[src/rtl/lotr_mem_dump.sv]
// ---------------------------------------------------------------------------
// lotr_mem_dump
//
// Hardware memory-snapshot reader. On a start pulse it walks a word-aligned
// byte-address range [StartAddr, EndAddr) through a single-port read port
// with one cycle of read latency. Each word is sent MSB first as four bytes
// on a valid/ready byte stream toward the host link.
//
// Optional feature (macro LOTR_MEM_DUMP_ADDR_HDR_EN):
//   Each word is preceded by a 4-byte header (MEM_OFFSET + address), MSB
//   first. SEND then emits 8 bytes per word: header on byte indices 0-3 and
//   data on indices 4-7. The MEM_OFFSET parameter exists only in that build.
//
// Ports:
//   QClk            clock
//   RstQnnnL        asynchronous active-low reset
//   StartQnnnH      start request, sampled only in IDLE
//   AbortQnnnH      abort the running dump (ignored in IDLE)
//   StartAddrQnnnH  first byte address, inclusive
//   EndAddrQnnnH    last byte address, exclusive
//   RdEnQnnnH       memory read strobe
//   RdAddrQnnnH     word-aligned read address
//   RdDataQnnnH     read data, valid the cycle after RdEnQnnnH
//   TxValidQnnnH    byte valid
//   TxDataQnnnH     byte
//   TxReadyQnnnH    sink ready
//   BusyQnnnH       high in every state except IDLE
//   DoneQnnnH       one-cycle pulse at the end of a dump
//   ErrQnnnH        sticky: bad range or abort, cleared by the next start
//   WordCntQnnnH    words fully sent in the current or last dump
// ---------------------------------------------------------------------------
module lotr_mem_dump #(
    parameter int ADDR_W = 16
`ifdef LOTR_MEM_DUMP_ADDR_HDR_EN
    ,
    parameter logic [31:0] MEM_OFFSET = 32'h0040_0000
`endif
) (
    input  logic              QClk,
    input  logic              RstQnnnL,
    input  logic              StartQnnnH,
    input  logic              AbortQnnnH,
    input  logic [ADDR_W-1:0] StartAddrQnnnH,
    input  logic [ADDR_W-1:0] EndAddrQnnnH,
    output logic              RdEnQnnnH,
    output logic [ADDR_W-1:0] RdAddrQnnnH,
    input  logic [31:0]       RdDataQnnnH,
    output logic              TxValidQnnnH,
    output logic [7:0]        TxDataQnnnH,
    input  logic              TxReadyQnnnH,
    output logic              BusyQnnnH,
    output logic              DoneQnnnH,
    output logic              ErrQnnnH,
    output logic [ADDR_W-3:0] WordCntQnnnH
);

    typedef enum logic [2:0] {
        IDLE,
        CHECK,
        RD_REQ,
        RD_WAIT,
        SEND,
        DONE
    } state_t;

    state_t state;
    state_t state_next;

    logic [ADDR_W-1:0] cur_addr;
    logic [ADDR_W-1:0] end_addr;
    logic [ADDR_W-1:0] next_addr;
    logic [31:0]       shift_buf;
    logic [2:0]        byte_idx;
    logic              err;
    logic [ADDR_W-3:0] word_cnt;

    logic              range_bad;
    logic              range_empty;
    logic              abortable;
    logic              send_valid;
    logic              byte_fire;
    logic              last_byte;
    logic              data_byte;
    logic [7:0]        tx_byte;

    // Range checks run on the latched addresses while in CHECK.
    assign range_bad   = (cur_addr[1:0] != 2'b00) || (end_addr[1:0] != 2'b00) ||
                         (cur_addr > end_addr);
    assign range_empty = (cur_addr == end_addr);
    assign next_addr   = cur_addr + ADDR_W'(4);

    // Abort only has meaning while a dump is actually in progress; in DONE
    // the dump is already finishing and a second Done pulse must not occur.
    assign abortable = (state == CHECK) || (state == RD_REQ) ||
                       (state == RD_WAIT) || (state == SEND);

    // Valid is masked by Abort so the stream stops in the very cycle the
    // abort is raised and no further byte can be handed over.
    assign send_valid = (state == SEND) && !AbortQnnnH;
    assign byte_fire  = send_valid && TxReadyQnnnH;

`ifdef LOTR_MEM_DUMP_ADDR_HDR_EN
    logic [31:0] hdr_word;

    assign hdr_word  = MEM_OFFSET + 32'(cur_addr);
    assign data_byte = byte_idx[2];
    assign last_byte = (byte_idx == 3'd7);

    // Header bytes come straight from the address; data bytes from the
    // shift buffer, which only moves on data-byte handshakes.
    always_comb begin
        tx_byte = shift_buf[31:24];
        if (!byte_idx[2]) begin
            case (byte_idx[1:0])
                2'd0:    tx_byte = hdr_word[31:24];
                2'd1:    tx_byte = hdr_word[23:16];
                2'd2:    tx_byte = hdr_word[15:8];
                default: tx_byte = hdr_word[7:0];
            endcase
        end
    end
`else
    assign data_byte = 1'b1;
    assign last_byte = (byte_idx == 3'd3);
    assign tx_byte   = shift_buf[31:24];
`endif

    assign RdAddrQnnnH  = cur_addr;
    assign TxDataQnnnH  = send_valid ? tx_byte : 8'h00;
    assign ErrQnnnH     = err;
    assign WordCntQnnnH = word_cnt;

    // State register.
    always_ff @(posedge QClk or negedge RstQnnnL) begin
        if (!RstQnnnL) begin
            state <= IDLE;
        end else begin
            state <= state_next;
        end
    end

    // Next-state and control outputs. Abort overrides every transition of
    // an in-progress dump and forces DONE.
    always_comb begin
        state_next   = state;
        RdEnQnnnH    = 1'b0;
        TxValidQnnnH = send_valid;
        DoneQnnnH    = 1'b0;
        BusyQnnnH    = (state != IDLE);

        case (state)
            IDLE: begin
                if (StartQnnnH) begin
                    state_next = CHECK;
                end
            end
            CHECK: begin
                if (range_bad || range_empty) begin
                    state_next = DONE;
                end else begin
                    state_next = RD_REQ;
                end
            end
            RD_REQ: begin
                RdEnQnnnH  = 1'b1;
                state_next = RD_WAIT;
            end
            RD_WAIT: begin
                state_next = SEND;
            end
            SEND: begin
                if (byte_fire && last_byte) begin
                    state_next = (next_addr == end_addr) ? DONE : RD_REQ;
                end
            end
            DONE: begin
                DoneQnnnH  = 1'b1;
                state_next = IDLE;
            end
            default: begin
                state_next = IDLE;
            end
        endcase

        if (abortable && AbortQnnnH) begin
            state_next = DONE;
        end
    end

    // Datapath: latched range, current address, shift buffer, byte index,
    // sticky error and completed-word counter.
    always_ff @(posedge QClk or negedge RstQnnnL) begin
        if (!RstQnnnL) begin
            cur_addr  <= '0;
            end_addr  <= '0;
            shift_buf <= '0;
            byte_idx  <= '0;
            err       <= 1'b0;
            word_cnt  <= '0;
        end else begin
            case (state)
                IDLE: begin
                    if (StartQnnnH) begin
                        cur_addr <= StartAddrQnnnH;
                        end_addr <= EndAddrQnnnH;
                        err      <= 1'b0;
                        word_cnt <= '0;
                    end
                end
                CHECK: begin
                    if (range_bad) begin
                        err <= 1'b1;
                    end
                end
                RD_WAIT: begin
                    shift_buf <= RdDataQnnnH;
                    byte_idx  <= '0;
                end
                SEND: begin
                    if (byte_fire) begin
                        if (data_byte) begin
                            shift_buf <= {shift_buf[23:0], 8'h00};
                        end
                        if (last_byte) begin
                            word_cnt <= word_cnt + (ADDR_W-2)'(1);
                            cur_addr <= next_addr;
                            byte_idx <= '0;
                        end else begin
                            byte_idx <= byte_idx + 3'd1;
                        end
                    end
                end
                default: begin
                end
            endcase

            if (abortable && AbortQnnnH) begin
                err <= 1'b1;
            end
        end
    end

endmodule

[config.mk]
export PLATFORM = ihp-sg13g2
export DESIGN_NAME = lotr_mem_dump
export DESIGN_NICKNAME = d
export VERILOG_FILES = /design/src/rtl/lotr_mem_dump.sv
export SDC_FILE = /design/constraint.sdc
export NUM_CORES = 1
export LEC_CHECK = 0
export ABC_AREA = 1
export ABC_CLOCK_PERIOD_IN_PS = 2300
export BUFFER_PORTS_ARGS = -buffer_cell sg13g2_buf_2
export CORE_MARGIN = 20
export CORE_UTILIZATION = 55
export DETAILED_ROUTE_END_ITERATION = 10
export GPL_TIMING_DRIVEN = 0
export PLACE_DENSITY = 0.87
export SKIP_LAST_GASP = 1
export SLEW_MARGIN = 5
export SYNTH_ARGS = -nofsm -noshare
export SYNTH_HDL_FRONTEND = slang
export SYNTH_SLANG_ARGS = --single-unit
[constraint.sdc]
create_clock -name QClk -period 2.3 [get_ports QClk]
set_clock_uncertainty 0.05 [all_clocks]
set_input_delay 0 -clock QClk [delete_from_list [all_inputs] [get_ports QClk]]
set_output_delay 0 -clock QClk [all_outputs]
set_load 0.01 [all_outputs]
### After elaboration in Yosys (flattened, before gate mapping)

Cells that the tools add are included.

| cells by class | value |
|---|---|
| shift-type cells | 0 |
| eq/ne operators | 14 |
| reduce and logical (&&, ||, !) cells | 23 |
| $add $sub $neg | 3 |
| bitwise operators | 0 |
| multipliers | 0 |
| magnitude comparators | 1 |
| divide/modulo/power cells | 0 |
| multiplexer cells | 26 |

Operator list:

| cell | number |
|---|---|
| $pmux 32 s2 | 1 |
| $mux 16 | 3 |
| $mux 14 | 3 |
| $eq 16x16->1 | 2 |
| $mux 32 | 1 |
| $pmux 16 s2 | 1 |
| $pmux 14 s2 | 1 |
| $mux 3 | 7 |
| $add 16x3->16 const B | 1 |
| $gt 16x16->1 | 1 |
| $pmux 3 s5 | 1 |
| $add 14x1->14 const B | 1 |
| $eq 3x2->1 const B | 3 |
| $mux 8 | 1 |
| $reduce_bool 2->1 | 4 |
| $eq 3x3->1 const B | 2 |
| $logic_or 1x1->1 | 6 |
| $ne 2x2->1 const B | 3 |
| $pmux 3 s2 | 1 |
| $reduce_and 2->1 | 3 |
| $reduce_bool 3->1 | 2 |
| $mux 1 | 5 |
| $logic_and 1x1->1 | 4 |
| $reduce_and 4->1 | 1 |
| 9 further kinds | 9 |

| word-level totals | value |
|---|---|
| latch bits | 0 |
| bits in writable memories | 0 |
| output and inout port bits | 43 |
| ROM bits | 0 |
| bits in registers | 85 |
| logic and storage cells | 74 |
| input bits | 69 |
| memories | 0 |

### Depth between registers and ports, before layout

Gate-level depths: netlist of the first run.

| logic depth | value |
|---|---|
| depth in word-level cells | 7 |
| gate-level depth with buffers | 15 |
| gate-level depth less buffers | 14 |

### Worst setup path after synthesis of the first run

No wires, ideal clock.

| path | value |
|---|---|
| path kind | register to register |
| from | register cur_addr[2] (netlist: RdAddrQnnnH[2]) |
| to | register state[0] |
| slack | 0.609 ns |
| data required time | 2.131 ns |
| stages on the path, launching flop included | 14 |
| clock period less this slack | 1.691 ns |
| data arrival time | 1.522 ns |
| setup time | 0.119 ns |
| buffers on the path | 1 |
| cells stage by stage | dfrbpq_1 buf_16 nand2_2 nor3_2 nand4_1 nor3_2 nand3_1 nor2_2 nand2_2 nand2_2 nand3_1 nor2b_2 nor3_1 nor2b_2 |

| between the ends | value |
|---|---|
| word-level cells in the longest chain between the ends | 6 |
| elaborated cells between the ends (all ways) | 11 |
| those cells by class | add/sub: 1; order compare: 1; eq/ne: 2; mux: 5; reduce/logical: 2 |

Ends and longest elaborated chain:

| item | line | text |
|---|---|---|
| start, declared | 69 | `logic [ADDR_W-1:0] cur_addr;` |
| start signal, assigned | 204 | `cur_addr <= StartAddrQnnnH;` |
| start signal, assigned | 226 | `cur_addr <= next_addr;` |
| $add 16x3->16 or $gt 16x16->1 (tied branches) | 90, 88 |  |
| $eq 16x16->1 or $logic_or 1x1->1 (tied branches) | 173, 87 |  |
| $mux 3 or $logic_or 1x1->1 (tied branches) | 173, 158 |  |
| $mux 3, on equally long branches | 172, 158 |  |
| $pmux 3 s5 * | 151 | `case (state)` |
| $mux 3 * | 185 | `if (abortable && AbortQnnnH) begin` |
| end signal, assigned | 138 | `state <= state_next;` |
| end, declared | 66 | `state_t state;` |

Every way passes the cells marked *; elsewhere a longest branch is shown, timed or not. The select of a mux whose other input is x is not followed.
A chain may end at the register's enable or synchronous reset.

### Worst setup path after layout of the first run

| path | value |
|---|---|
| from | register state[0] |
| to | register cur_addr[14] (netlist: RdAddrQnnnH[14]) |

| between the ends | value |
|---|---|
| word-level cells in the longest chain between the ends | 5 |
| elaborated cells between the ends (all ways) | 10 |
| those cells by class | eq/ne: 4; mux: 1; reduce/logical: 5 |

Ends and longest elaborated chain:

| item | line | text |
|---|---|---|
| $eq 3x3->1 | 99, 201 |  |
| $logic_and 1x1->1 | 99 | `assign send_valid = (state == SEND) && !AbortQnnnH;` |
| $logic_and 1x1->1 | 100 | `assign byte_fire = send_valid && TxReadyQnnnH;` |
| $ne 2x2->1 (no source line) | -- |  |
| $reduce_and 4->1 (no source line) | -- |  |

Several ways; a longest one is shown, not always the timed one.

==> results_dict.tcl, run 1 <==
set metrics [dict create \
    status "finished, violations left" \
    violations "max-fanout violations" \
    synth_top_cells_by_count "dfrbpq_1 (85), nand2_1 (81), nor2_1 (74), inv_1 (71), o21ai_1 (58)" \
    synth_ff_type "dfrbpq_1" \
    finalHoldViolCount 0 \
    fin_nets 901 \
    holdCritPathClass "input pin to register" \
    leakagePower_uw 0.317 \
    drive_gt1_frac 0.181 \
    cts_made_buffers 17 \
    drcViolationCount 0 \
    cp.required_ns 2.45 \
    nWellTaps 0 \
    grt_max_degree 17 \
    timing.fmax_ghz 0.474 \
    ctsRootBufferMaster "buf_4" \
    end_kind "register" \
    drv_fanout 1 \
    synthCells 593 \
    dp_hpwl_um 15800 \
    fin_tns_setup_ns 0 \
    powerDensity_mw_per_mm2 583 \
    start_util 0.569 \
    diodes 0 \
    arrival_ns 2.26 \
    wl_per_cell_um 26.6 \
    syn-cell-area_mm2 0.00852 \
    cts_tree "done" \
    die_height_um 164 \
    synth_area_leaders "dfrbpq_1 (49%), nand2_1 (6.9%), nor2_1 (6.3%)" \
    die_w_um 164 \
    grt_pass1_vias 4984 \
    crit_chain "nor2_1, inv_1, nor2_1, buf_2, buf_1, o21ai_1, nand3_1, nor2_1, buf_1, buf_1, buf_2, buf_2, a22oi_1, o21ai_1" \
    clock_path_buffers 2 \
    grt_pass1_wl_um 34100 \
    design.core.area_mm2 0.0150 \
    vias 5109 \
    yosysSeqAreaShare 0.489 \
    htreeDepth 4 \
    grt.overflow.total 0 \
    cp_slowest_stage_delay_ns 0.22 \
    routed_wl_um 22400 \
    synth_most_common_cell "dfrbpq_1" \
    slew_headroom 0.880 \
    synth.top_cell.area_share 0.489 \
    std_cell_rows 32 \
    slowest_stage "dfrbpq_1" \
    area_delta_synth_final_pct 33.9 \
    antenna_found_initial 0 \
    fin_crit_sh 0.917 \
    slew_violations 0 \
    grt.total_usage 0.113 \
    via_per_inst 6.07 \
    cp_max_fo 8 \
    postSynthNetCount 662 \
    tightest_slew_ns 0.301 \
    clock_sinks 85 \
    clk_pin_slew_ns 0.04 \
    drv_cap 0 \
    power.switching_uw 2180 \
    swShare 0.328 \
    num_io_pins 112 \
    synth.largest_area_cell "dfrbpq_1" \
    detail-route-antenna-nets 0 \
    drt_iter0_drc 301 \
    place_area_mm2 0.00979 \
    start_kind "register" \
    min_period_ns 2.11 \
    syn_area_per_cell_um2 14.4 \
    power_frac_comb 0.384 \
    clkPwrFrac 0.143 \
    gp_congestion 0.524 \
    ir_worst_vdd_mv 11.1 \
    power_frac_seq 0.473 \
    rsz0062_at_grt "false" \
    ys_ff_latch 85 \
    dieArea_mm2 0.0270 \
    insertion_delay_ns 0.34 \
    setup_viol 0 \
    p_int_uw 4470 \
    ys_types 27 \
    design_area_mm2 0.0114 \
    critPathKind "register to register" \
    detail_route.first_pass.iterations 4 \
    ys_warn_count 1 \
    port_buffers 111 \
]
-- worst max-delay path: cells and delay by family, from the launching register on --
family,cells,cell delay [ns]
AOI/OAI and AO/OA,3,0.28
DFF,1,0.22
buffers and inverters,7,0.99
and+or+nand+nor,4,0.41
-- power groups by stage --
| stage | Sequential [uW] | Clock (uW) | Combinational [uW] |
|---|---|---|---|
| floorplan | 3110 | 0 | 1580 |
| global placement | 3120 | 0 | 2140 |
| detailed placement | 3150 | 0 | 2350 |
| CTS | 3130 | 951 | 2460 |
| global route | 3190 | 1010 | 2800 |
| finish | 3150 | 952 | 2550 |
-- through the flow --
step	power, uW	std cells	utilization	hold WS [ns]	worst slack, ns
final	6650	841	0.761	0.152	0.191
after global routing	7000	841	0.761	0.140	0.0202
after CTS	6540	838	0.759	0.144	0.00153
after detailed placement	5500	741	0.654	0.121	0.0259
after global placement	5260	704	0.636	0.119	0.364
after floorplan	4680	593	-	-0.00650	0.609
-- registers in the layout, indices dropped and copies added (netlist names) --
name	count
ErrQnnnH	1
RdAddrQnnnH	16
WordCntQnnnH	14
byte_idx	3
end_addr	16
shift_buf	32
state	3
-- cells by family (layout without fill, tap and decap cells) --
logic type             count (synthesis)  after routing  share of synthesized area
XOR/XNOR                              19             19                     0.0324
AO/OA/AOI/OAI                        105            105                      0.114
multiplexers                           9              9                     0.0192
buffers and inverters                100            348                     0.0769
flip-flops                            85             85                      0.489
AND/OR/NAND/NOR                      275            275                      0.268
-- path summary, 6_finish.rpt --
path                                           from                           to  slack, ns  cells after the start
max                            state[0]$_DFFE_PN0P_  RdAddrQnnnH[14]$_DFFE_PN0P_       0.19                     14
min                                 EndAddrQnnnH[3]      end_addr[3]$_DFFE_PN0P_       0.15                      4
max reg2reg                    state[0]$_DFFE_PN0P_  RdAddrQnnnH[14]$_DFFE_PN0P_       0.19                     14
min reg2reg                shift_buf[2]$_DFFE_PN0P_     shift_buf[2]$_DFFE_PN0P_       0.24                      2
max in group asynchronous                  RstQnnnL  RdAddrQnnnH[15]$_DFFE_PN0P_       1.25                      5
min in group asynchronous                  RstQnnnL    shift_buf[10]$_DFFE_PN0P_       0.36                      3
-- layout by cell type, fill, tap and decap left out, types with 5 or more instances in the layout --
cell type / instances
xor2_1: 5
nor2_1: 74
dlygate4sd3_1: 69
nor3_1: 24
xnor2_1: 14
buf_8: 17
nand4_1: 9
and2_1: 5
a22oi_1: 9
a21oi_1: 37
buf_1: 59
buf_2: 119
o21ai_1: 58
nand2_1: 81
inv_1: 81
nand3_1: 31
mux2_1: 9
nor2b_1: 15
nand2b_1: 21
dfrbpq_1: 85
-- area by class of cell --
type	count	area [um^2]
fill	625	3570
timing repair buffer	220	2430
buffer	29	270
inverter	71	388
multi-input combinational	408	3700
clock inverter	11	59.9
sequential	85	4160
clock buffer	17	392
-- what timing repair did --
| action | in CTS | in global routing |
|---|---|---|
| endpoints found under the hold margin | 72 | 0 |
| gates resized for setup | 0 | 6 |
| endpoints found under the setup margin | 0 | 16 |
| setup buffers | 0 | 3 |
| hold buffers | 69 | 0 |
-- per-layer routing --
metal   up-vias  global-route usage  wire length, um
Metal1     2478                   -                -
Metal3      255               0.154             8880
Metal2     2372               0.308            11500
Metal4        4              0.0109             1910
Metal5        -                   0               25
Note: power is estimated with default switching activity, not from simulation.
==> inputs of run 2 (changes only) <==
- PLACE_DENSITY: 0.87 -> 0.82
==> run 2 against run 1 <==
  * The flow still finishes with violations (max-fanout violations)
  * Critical path depth down 1
  * Final cell count down 0.12%
  * Highest routed layer unchanged
  * Flip-flop and latch count unchanged
==> results_dict.tcl, run 2 (synthesis gave the netlist of run 1 again) <==
set metrics [dict create \
    status "finished, violations left" \
    violations "max-fanout violations" \
    slowest_stage "dfrbpq_1" \
    drive_gt1_frac 0.176 \
    design_area_mm2 0.0114 \
    fin_nets 900 \
    area_delta_synth_final_pct 33.7 \
    end_kind "register" \
    ctsRootBufferMaster "buf_4" \
    detail_route.first_pass.iterations 4 \
    final_cells 840 \
    clock_sinks 85 \
    via_per_inst 5.96 \
    design.core.area_mm2 0.0150 \
    fill_cells 636 \
    crit_buf_inv 7 \
    grt_pass1_wl_um 33400 \
    std_cell_rows 32 \
    fin_crit_sh 0.927 \
    drcViolationCount 0 \
    wl_per_cell_um 25.8 \
    cts_tree "done" \
    regMostFlops "shift_buf" \
    ir_worst_vdd_mv 8.61 \
    holdCritPathClass "input pin to asynchronous set/reset pin" \
    powerDensity_mw_per_mm2 581 \
    critPathKind "register to register" \
    crit_chain "nor2_1, inv_1, nor2_1, buf_2, buf_1, o21ai_1, nand3_1, nor2_1, buf_1, buf_1, buf_1, buf_2, mux2_1" \
    antenna_found_initial 0 \
    dp.cells 742 \
    die_height_um 164 \
    mostFrequentLayoutCells "buf_2 (115), dfrbpq_1 (85), inv_1 (81), nand2_1 (81), nor2_1 (74)" \
    timing.fmax_ghz 0.469 \
    diodes 0 \
    min_period_ns 2.13 \
    cp.required_ns 2.47 \
    final_util 0.760 \
    cts_made_buffers 17 \
    detail-route-antenna-nets 0 \
    routed-wl-metal3_um 8770 \
    clk_pin_slew_ns 0.03 \
    slew_headroom 0.885 \
    insertion_delay_ns 0.34 \
    cp_top_family "buffers and inverters" \
    finalHoldViolCount 0 \
    die_w_um 164 \
    drv_fanout 1 \
    cp_slowest_stage_delay_ns 0.23 \
    top_layer "Metal5" \
    grt_max_degree 17 \
    num_io_pins 112 \
    cpMostUsedCell "buf_1" \
    setup_viol 0 \
    fin_tns_setup_ns 0 \
    largest_reg_flops 32 \
    drv_cap 0 \
    wl_metal4_um 1550 \
    grt_pass1_vias 4999 \
    start_kind "register" \
    place_area_mm2 0.00980 \
    dp_hpwl_um 15400 \
    rsz0062_at_grt "false" \
    gp_congestion 0.531 \
    vias 5007 \
    dieArea_mm2 0.0270 \
    arrival_ns 2.30 \
    tightest_slew_ns 0.288 \
    cp_max_fo 8 \
    port_buffers 111 \
    htreeDepth 4 \
    leakagePower_uw 0.316 \
    slew_violations 0 \
    routed_wl_um 21700 \
    grt.total_usage 0.110 \
    final_common_cell "buf_2" \
    nWellTaps 0 \
    grt.overflow.total 0 \
    wl_metal2_um 11300 \
    clock_path_buffers 2 \
    drt_iter0_drc 256 \
    start_util 0.569 \
]
-- run 2: changes by cell type in the layout (fill, tap and decap cells not counted) --
cell / delta
buf_2: -4
buf_1: +3
-- run 2: timing repair --
item                       CTS  global route
resized for setup            0             3
setup buffers                0             1
setup endpoints to repair    0            14
hold endpoints to repair    69             0
hold buffers                69             0
-- run 2: cell type report --
class | instances | area (um^2) | share of cell area
Clock buffer | 17 | 392 | 0.0344
Buffer | 29 | 269 | 0.0236
Timing Repair Buffer | 219 | 2420 | 0.212
Sequential cell | 85 | 4160 | 0.366
Inverter | 71 | 388 | 0.0341
Multi-Input combinational cell | 408 | 3700 | 0.325
Clock inverter | 11 | 59.9 | 0.00526
-- run 2: tightest hold or removal path, stage by stage --
cell   delay, ns
buf_2       0.05
buf_1       0.13
buf_1       0.17
-- run 2: power by group --
| part | switching, uW | internal (uW) | total, uW |
|---|---|---|---|
| Sequential | 283 | 2860 | 3140 |
| Clock | 399 | 539 | 938 |
| Combinational | 1470 | 1070 | 2540 |
| Total | 2150 | 4470 | 6620 |
-- run 2: worst paths after layout --
kind                                         start                    endpoint  slack, ns  depth (start not counted)
setup / recovery              state[1]$_DFFE_PN0P_     end_addr[2]$_DFFE_PN0P_       0.17                         13
min in group QClk                StartAddrQnnnH[1]  RdAddrQnnnH[1]$_DFFE_PN0P_       0.15                          4
setup reg to reg              state[1]$_DFFE_PN0P_     end_addr[2]$_DFFE_PN0P_       0.17                         13
max in group asynchronous                 RstQnnnL     end_addr[8]$_DFFE_PN0P_       1.72                          4
hold reg to reg            byte_idx[2]$_DFFE_PN0P_     byte_idx[2]$_DFFE_PN0P_       0.24                          2
hold / removal                            RstQnnnL        state[0]$_DFFE_PN0P_       0.09                          3
-- run 2: layer usage --
metal	vias up	GRT usage
Metal5	-	0
Metal4	2	0.0147
Metal3	225	0.158
Metal2	2304	0.284
Metal1	2476	-
-- run 2: per-stage QoR --
step | setup WS, ns | power, uW | hold slack (ns)
floorplan | 0.609 | 4680 | -0.00650
global placement | 0.332 | 5270 | 0.118
global route | 0.00695 | 6980 | 0.0898
CTS | 0.0522 | 6510 | 0.108
finish | 0.167 | 6620 | 0.0923
detailed placement | 0.0836 | 5480 | 0.119
==> inputs of run 3 (changes only) <==
- ABC_CLOCK_PERIOD_IN_PS: 2300 -> 2740
- clock period: 2.3 -> 2.74 ns (I/O delays scaled with it)
==> run 3 against run 2 <==
  * Cell area fell by 0.11%
  * Critical endpoint is now RdAddrQnnnH[10]$_DFFE_PN0P_
  * Non-clock buffer count is 1 lower
  * Worst setup slack gained 0.23 ns
  * The flow still finishes with violations (max-fanout violations)
  * Fmax down 9.0%
  * Register-to-register slack better by 0.23 ns
  * Sequential power is 16% lower
==> results_dict.tcl, run 3 (synthesis gave the netlist of run 1 again) <==
set metrics [dict create \
    cts_made_buffers 17 \
    drcViolationCount 0 \
    std_cell_rows 32 \
    mostFrequentLayoutCells "buf_2 (113), dfrbpq_1 (85), inv_1 (82), nand2_1 (81), nor2_1 (74)" \
    start_kind "register" \
    fill_cells 635 \
    cts_setup_buffers 0 \
    grt_max_degree 17 \
    holdCritPathClass "input pin to asynchronous set/reset pin" \
    violations "max-fanout violations" \
    cp_slowest_stage_delay_ns 0.24 \
    detail_route.first_pass.iterations 4 \
    place_ws_ns 0.524 \
    powerDensity_mw_per_mm2 487 \
    fin_tns_setup_ns 0 \
    ir_worst_vdd_mv 7.15 \
    routed_wl_um 21500 \
    r2r-end "RdAddrQnnnH[10]$_DFFE_PN0P_" \
    dieArea_mm2 0.0270 \
    status "finished, violations left" \
    power_uw 5540 \
    slew_violations 0 \
    setup_viol 0 \
    insertion_delay_ns 0.34 \
    multi_input_area_mm2 0.00370 \
    regMostFlops "shift_buf" \
    path_depth 14 \
    timing.fmax_ghz 0.427 \
    cp_top_family "buffers and inverters" \
    design.core.area_mm2 0.0150 \
    min_period_ns 2.34 \
    detail-route-antenna-nets 0 \
    drt_iter0_drc 234 \
    via_per_inst 6.03 \
    grt.overflow.total 0 \
    grt.total_usage 0.110 \
    htreeDepth 4 \
    crit_buf_inv 8 \
    num_io_pins 112 \
    grt_pass1_wl_um 33400 \
    cp_max_fo 8 \
    leakagePower_uw 0.317 \
    ctsRootBufferMaster "buf_4" \
    diodes 0 \
    final_common_cell "buf_2" \
    fin_hold_ws_ns 0.0989 \
    slowest_stage "buf_1" \
    arrival_ns 2.49 \
    drv_fanout 1 \
    reg2reg_depth 14 \
    antenna_found_initial 0 \
    crit_start "state[1]$_DFFE_PN0P_" \
    rsz0062_at_grt "false" \
    critPathKind "register to register" \
    clock_sinks 85 \
    slew_headroom 0.881 \
    grt_pass1_vias 4999 \
    nWellTaps 0 \
    crit_chain "nor2_1, inv_1, nor2_1, buf_2, buf_1, o21ai_1, nand3_1, buf_1, buf_1, nor2_1, buf_1, buf_1, inv_1, o21ai_1" \
    cpMostUsedCell "buf_1" \
    largest_reg_flops 32 \
    drv_cap 0 \
    die_height_um 164 \
    vias 5055 \
    regArea_mm2 0.00416 \
    fin_ws_ns 0.397 \
    finalHoldViolCount 0 \
    cp.required_ns 2.89 \
    wl_metal4_um 1540 \
    port_buffers 111 \
    tightest_slew_ns 0.299 \
    end_kind "register" \
    area_delta_synth_final_pct 33.6 \
    clock_path_buffers 2 \
    wl_metal2_um 11300 \
    wl_per_cell_um 25.7 \
    start_util 0.569 \
    fin_crit_sh 0.855 \
    cts_tree "done" \
    endpoint "RdAddrQnnnH[10]$_DFFE_PN0P_" \
    clk_pin_slew_ns 0.04 \
    dp_hpwl_um 15400 \
    die_w_um 164 \
    regToRegSetupSlack_ns 0.40 \
    drive_gt1_frac 0.173 \
    dp.cells 742 \
    fin_nets 899 \
    r2r-start "state[1]$_DFFE_PN0P_" \
    final_cells 839 \
    gp_congestion 0.531 \
    routed-wl-metal3_um 8740 \
]
[run 3: changes by cell type in the layout (fill, tap and decap cells not counted), sizes merged]
cell and delta:
buf -1
[run 3: area by class of cell]
cell class,count,area share
inverter,71,0.0340
timing repair buffer,218,0.212
clock inverter,11,0.00526
multi-input combinational,408,0.325
clock buffer,17,0.0344
buffer,29,0.0236
sequential,85,0.366
[run 3: worst min-delay path by stage]
stage	from	slack (ns)	endpoint	cells past startpoint
final	RstQnnnL	0.1	state[0]$_DFFE_PN0P_	3
after global routing	RstQnnnL	0.09	state[0]$_DFFE_PN0P_	3
after CTS	RstQnnnL	0.11	end_addr[1]$_DFFE_PN0P_	3
after detailed placement	StartAddrQnnnH[1]	0.12	RdAddrQnnnH[1]$_DFFE_PN0P_	3
after global placement	StartAddrQnnnH[0]	0.12	RdAddrQnnnH[0]$_DFFE_PN0P_	3
after floorplan	AbortQnnnH	-0.007	TxValidQnnnH	1
[run 3: tightest hold or removal path, delay by kind of cell]
| family | cells | cell delay [ns] |
|---|---|---|
| buffers and inverters | 3 | 0.36 |
[run 3: per-stage QoR]
stage          cell area (um^2)   util
3_3_place_gp               9520  0.636
2_1_floorplan              8520      -
5_1_grt                   11400  0.760
3_5_place_dp               9800  0.654
4_1_cts                   11400  0.760
6_report                  11400  0.760
[run 3: power by group]
group | internal [uW] | switching, uW | total, uW
Sequential | 2400 | 238 | 2640
Combinational | 896 | 1220 | 2120
Clock | 453 | 334 | 787
[run 3: layer usage]
layer   vias up  part of all wire  GRT usage
Metal1     2482                 -          -
Metal2     2327              0.52      0.284
Metal3      244              0.41      0.158
Metal4        2             0.071     0.0147
Metal5        -           0.00051          0
[run 3: timing repair]
item	in CTS	in global routing
hold buffers	69	0
endpoints found under the hold margin	69	0
resized for setup	0	0
